===== src/rtl/netbus_frame_reader.sv =====
// netbus_frame_reader: pops whole frames from the NetBus read FIFO and forwards them through a
// 2-entry skid buffer, truncating over-long frames and counting completed frames.
`default_nettype none

module netbus_frame_reader #(
    parameter int DATA_WIDTH = 4,
    parameter int MAX_FLITS  = 64,
    parameter int CNT_WIDTH  = 16
) (
    input  logic                      CLK,
    input  logic                      RESETn,
    input  logic [DATA_WIDTH*9+13:0]  FDATA,
    input  logic                      FVALID,
    output logic                      FREADY,
    input  logic                      FFRAME,
    output logic [DATA_WIDTH*9+13:0]  MDATA,
    output logic                      MVALID,
    input  logic                      MREADY,
    output logic [CNT_WIDTH-1:0]      FRAME_CNT,
    output logic                      LEN_ERR
);

    localparam int W     = DATA_WIDTH * 9 + 14;
    localparam int LEN_W = $clog2(MAX_FLITS + 1);

    typedef enum logic [1:0] {
        S_IDLE    = 2'd0,
        S_STREAM  = 2'd1,
        S_DISCARD = 2'd2
    } state_t;

    state_t               state_q, state_d;
    logic [LEN_W-1:0]     len_q, len_d;
    logic                 out_vld_q, out_vld_d;
    logic [W-1:0]         out_data_q, out_data_d;
    logic                 skid_vld_q, skid_vld_d;
    logic [W-1:0]         skid_data_q, skid_data_d;
    logic [CNT_WIDTH-1:0] cnt_q, cnt_d;
    logic                 len_err_q, len_err_d;

    logic                 fready;
    logic                 push;
    logic                 xfer;
    logic [W-1:0]         push_data;

    // Pop strobe depends only on state and skid occupancy, never on MREADY/FVALID.
    always_comb begin
        fready = 1'b0;
        case (state_q)
            S_STREAM:  fready = !skid_vld_q;
            S_DISCARD: fready = 1'b1;
            default:   fready = 1'b0;
        endcase
    end

    always_comb begin
        state_d   = state_q;
        len_d     = len_q;
        push      = 1'b0;
        push_data = FDATA;
        len_err_d = 1'b0;
        case (state_q)
            S_IDLE: begin
                if (FFRAME && FVALID) begin
                    state_d = S_STREAM;
                    len_d   = '0;
                end
            end
            S_STREAM: begin
                if (fready && FVALID) begin
                    push  = 1'b1;
                    len_d = len_q + LEN_W'(1);
                    if (FDATA[0]) begin
                        state_d = S_IDLE;
                    end else if (len_q == LEN_W'(MAX_FLITS - 1)) begin
                        // Last permitted flit of an over-long frame becomes its EOF.
                        push_data[0] = 1'b1;
                        len_err_d    = 1'b1;
                        state_d      = S_DISCARD;
                    end
                end
            end
            S_DISCARD: begin
                if (FVALID && FDATA[0]) begin
                    state_d = S_IDLE;
                end
            end
            default: state_d = S_IDLE;
        endcase
    end

    assign xfer = out_vld_q && MREADY;

    always_comb begin
        out_vld_d   = out_vld_q;
        out_data_d  = out_data_q;
        skid_vld_d  = skid_vld_q;
        skid_data_d = skid_data_q;
        if (!out_vld_q || xfer) begin
            if (skid_vld_q) begin
                out_vld_d  = 1'b1;
                out_data_d = skid_data_q;
                skid_vld_d = push;
                if (push) begin
                    skid_data_d = push_data;
                end
            end else begin
                out_vld_d = push;
                if (push) begin
                    out_data_d = push_data;
                end
            end
        end else if (push) begin
            skid_vld_d  = 1'b1;
            skid_data_d = push_data;
        end
    end

    assign cnt_d = cnt_q + ((xfer && out_data_q[0]) ? CNT_WIDTH'(1) : CNT_WIDTH'(0));

    always_ff @(posedge CLK) begin
        if (!RESETn) begin
            state_q     <= S_IDLE;
            len_q       <= '0;
            out_vld_q   <= 1'b0;
            out_data_q  <= '0;
            skid_vld_q  <= 1'b0;
            skid_data_q <= '0;
            cnt_q       <= '0;
            len_err_q   <= 1'b0;
        end else begin
            state_q     <= state_d;
            len_q       <= len_d;
            out_vld_q   <= out_vld_d;
            out_data_q  <= out_data_d;
            skid_vld_q  <= skid_vld_d;
            skid_data_q <= skid_data_d;
            cnt_q       <= cnt_d;
            len_err_q   <= len_err_d;
        end
    end

    assign FREADY    = fready;
    assign MDATA     = out_data_q;
    assign MVALID    = out_vld_q;
    assign FRAME_CNT = cnt_q;
    assign LEN_ERR   = len_err_q;

endmodule

`default_nettype wire

===== config.mk =====
export PLATFORM = ihp-sg13g2
export DESIGN_NAME = netbus_frame_reader
export DESIGN_NICKNAME = d
export VERILOG_FILES = /design/src/rtl/netbus_frame_reader.sv
export SDC_FILE = /design/constraint.sdc
export NUM_CORES = 1
export LEC_CHECK = 0
export BUFFER_PORTS_ARGS = -buffer_cell sg13g2_buf_4
export CAP_MARGIN = 0
export CORE_MARGIN = 20
export CORE_UTILIZATION = 45
export DETAILED_ROUTE_END_ITERATION = 10
export MAX_ROUTING_LAYER = Metal4
export PLACE_DENSITY = 0.79
export SLEW_MARGIN = 10
export SYNTH_ARGS = -nofsm -noshare
export SYNTH_HDL_FRONTEND = slang
export SYNTH_SLANG_ARGS = --single-unit

===== constraint.sdc =====
create_clock -name CLK -period 1.2 [get_ports CLK]
set_clock_uncertainty 0.2 [all_clocks]
set_input_delay 0.24 -clock CLK [delete_from_list [all_inputs] [get_ports CLK]]
set_output_delay 0.24 -clock CLK [all_outputs]
set_load 0.02 [all_outputs]

==> impl_metrics.tcl <==
set metrics [dict create \
    status "complete, but fails checks" \
    violations "max-fanout violations, negative setup slack" \
    drt_iter0_markers 502 \
    rsz0062_at_grt "true" \
    max_freq_ghz 0.674 \
    min_period_ps 1480 \
    synth_common_cells "dfrbpq_1, a21oi_1, and2_1" \
    postPlaceCellArea_sq_um 15600 \
    die_x_microns 205 \
    fin_ws_ps -284 \
    tapCellCount 0 \
    cts_root_buf "buf_8" \
    grt_use_total_pct 12.8 \
    reg2reg_depth 6 \
    ys_warn_count 1 \
    drv_fanout 1 \
    end_kind "output port" \
    power_switching_mw 2.12 \
    clkLatencyLatePin_ps 370 \
    overflow 0 \
    hold_violations 0 \
    sequentialPowerShare_pct 47.5 \
    drc 0 \
    cts_buffer_depth 3 \
    drive_above_1_share_pct 34.8 \
    pwr_density_cell_nw_per_um2 632 \
    hold_class "input port to flop" \
    critPathKind "flop to output port" \
    period_share_pct 124 \
    vias 6550 \
    power_leakage_nw 635 \
    ys_seq_elements 128 \
    wirelength_mm 30.8 \
    start_kind "flop" \
    core_sq_um 26100 \
    slew_viol_final 0 \
    worst_hold_slack_ps 56.1 \
    avgRoutedWirePerCell_microns 26.4 \
    clock-sinks 128 \
    htreeDepth 5 \
    avgSynthCellArea_sq_um 17.1 \
    cts_buffers 49 \
    intPower_mw 10.4 \
    gp_congestion 0.626 \
    synth_top_area_cell "dfrbpq_1" \
    netlist.area_leader.share_pct 51.2 \
    portBuffers 123 \
    die_h_microns 205 \
    area_growth_pct 61.9 \
    synth_area_sq_um 12300 \
    synth_most_common_cell "dfrbpq_1" \
    cts_tree "built" \
    viasPerCell 5.60 \
    start_util_pct 46.9 \
    row_count 42 \
    crit_arrival_ps 1040 \
    worstHoldPathCells 5 \
    relSlewSlack_pct 91.0 \
    ys_types 34 \
    clock_power_share_pct 45.0 \
    grt_pass1_wl_mm 44.9 \
    firstDrtPassIters 5 \
    dpl.cell_count 1031 \
    drtAntennaViolNets 0 \
    sw_frac_of_total_pct 16.9 \
    antenna_found_initial 0 \
    nNetsFinal 1222 \
    syn_inst 716 \
    num_io_pins 124 \
    grt_max_degree 17 \
    synth.area.top_cells "dfrbpq_1, a21oi_1, and2_1" \
    grt_pass1_vias 6528 \
    diodes 0 \
    hpwl_mm 18.7 \
    required_ps 760 \
    cap_violations 0 \
    finalNonFillerCells 1169 \
    power_frac_comb_pct 7.5 \
    dieArea_sq_um 42000 \
    yosysSeqAreaShare_pct 51.2 \
    stdcell_area_sq_um 19800 \
    clk_pin_slew_ps 20 \
    setup_viol 118 \
    synth_flop_cell "dfrbpq_1" \
    totalPowerFinal_mw 12.5 \
    num-fill-cells 950 \
    irDropWorstVdd_mv 12.7 \
    critPathMaxFanout 2 \
    tightest_slew_ps 224 \
]
-- placed cells by master (no fill, tap or decap), drive strengths merged --
cell type,n
nor2,70
nand4,7
xnor2,7
dfrbpq,128
nand3b,7
nand2,55
a21o,1
o21ai,15
nand2b,54
dlygate4sd3,53
a221oi,1
buf,328
nand3,6
or4,2
nor2b,2
and4,1
xor2,3
and2,103
a21oi,114
and3,1
nor4,4
mux2,3
or2,1
or3,3
dlygate4sd2,1
inv,14
a22oi,1
tiehi,128
nor3,56
-- stage by stage --
step	setup TNS, ps	setup WS (ps)	utilization, %
after floorplan	-410	-52.1	-
after global placement	-14500	-185	59.5
after detailed placement	-16550	-215	59.5
after CTS	-15720	-291	74.4
after global routing	-20220	-316	75.9
final	-13970	-284	75.9
-- layout make-up --
type                            count  area, sq um  area share [%]
Clock buffer                       53         1530            7.73
Sequential cell                   128         6300            31.8
Inverter                           14         78.0           0.393
Multi-Input combinational cell    517         5340            26.9
Tie cell                          128          929            4.68
Timing Repair Buffer              329         5650            28.5
-- routing by layer --
metal / global-route usage, % / up-vias / wire length (microns)
Metal4: 0.137 / 0 / 1540
Metal1: - / 3258 / -
Metal5: - / - / 0
Metal3: 12.7 / 242 / 11700
Metal2: 25.6 / 3050 / 17600
-- cell families after synthesis --
group / Yosys count / share of synthesized area, %
other cells: 1 / 0.0592
flops: 128 / 51.2
xor+xnor: 10 / 1.18
mux: 3 / 0.444
buf+inv: 70 / 7.69
compound gates: 132 / 9.95
simple gates: 372 / 29.5
-- registers in the layout (all words and copies together), names as in the netlist --
register	count
len_q	7
skid_vld_q	1
state_q	2
LEN_ERR	1
FRAME_CNT	16
MVALID	1
skid_data_q	50
MDATA	50
-- power by group through the flow --
stage / Combinational [mW] / Clock, mW / Sequential, mW
2_1_floorplan: 0.310 / 0 / 6.03
6_report: 0.937 / 5.64 / 5.96
3_3_place_gp: 0.675 / 0 / 5.99
3_5_place_dp: 0.680 / 0 / 6.00
5_1_grt: 1.00 / 5.89 / 5.96
4_1_cts: 0.895 / 5.64 / 5.96
-- final timing paths --
path / endpoint / slack, ps / startpoint
max: FREADY / -280 / skid_vld_q$_SDFFE_PN0P_
min reg2reg: skid_data_q[5]$_SDFFE_PN0P_ / 100 / skid_data_q[5]$_SDFFE_PN0P_
max reg2reg: FRAME_CNT[10]$_SDFF_PN0_ / -190 / MVALID$_SDFFE_PN0P_
min: len_q[2]$_SDFFE_PN0P_ / 60 / FFRAME
-- worst max-delay path, stage by stage, from the launching register on --
cell and delay, ps:
dfrbpq_2 180, nand2b_2 110, buf_8 80, o21ai_1 140, buf_4 160
-- repair_timing --
action | in CTS | in global routing
hold buffers | 54 | 0
endpoints found under the hold margin | 107 | 0
pin swaps | 89 | 19
resized for setup | 153 | 48
setup buffers | 21 | 16
endpoints found under the setup margin | 110 | 135
Power figures use the tool's default switching activity.
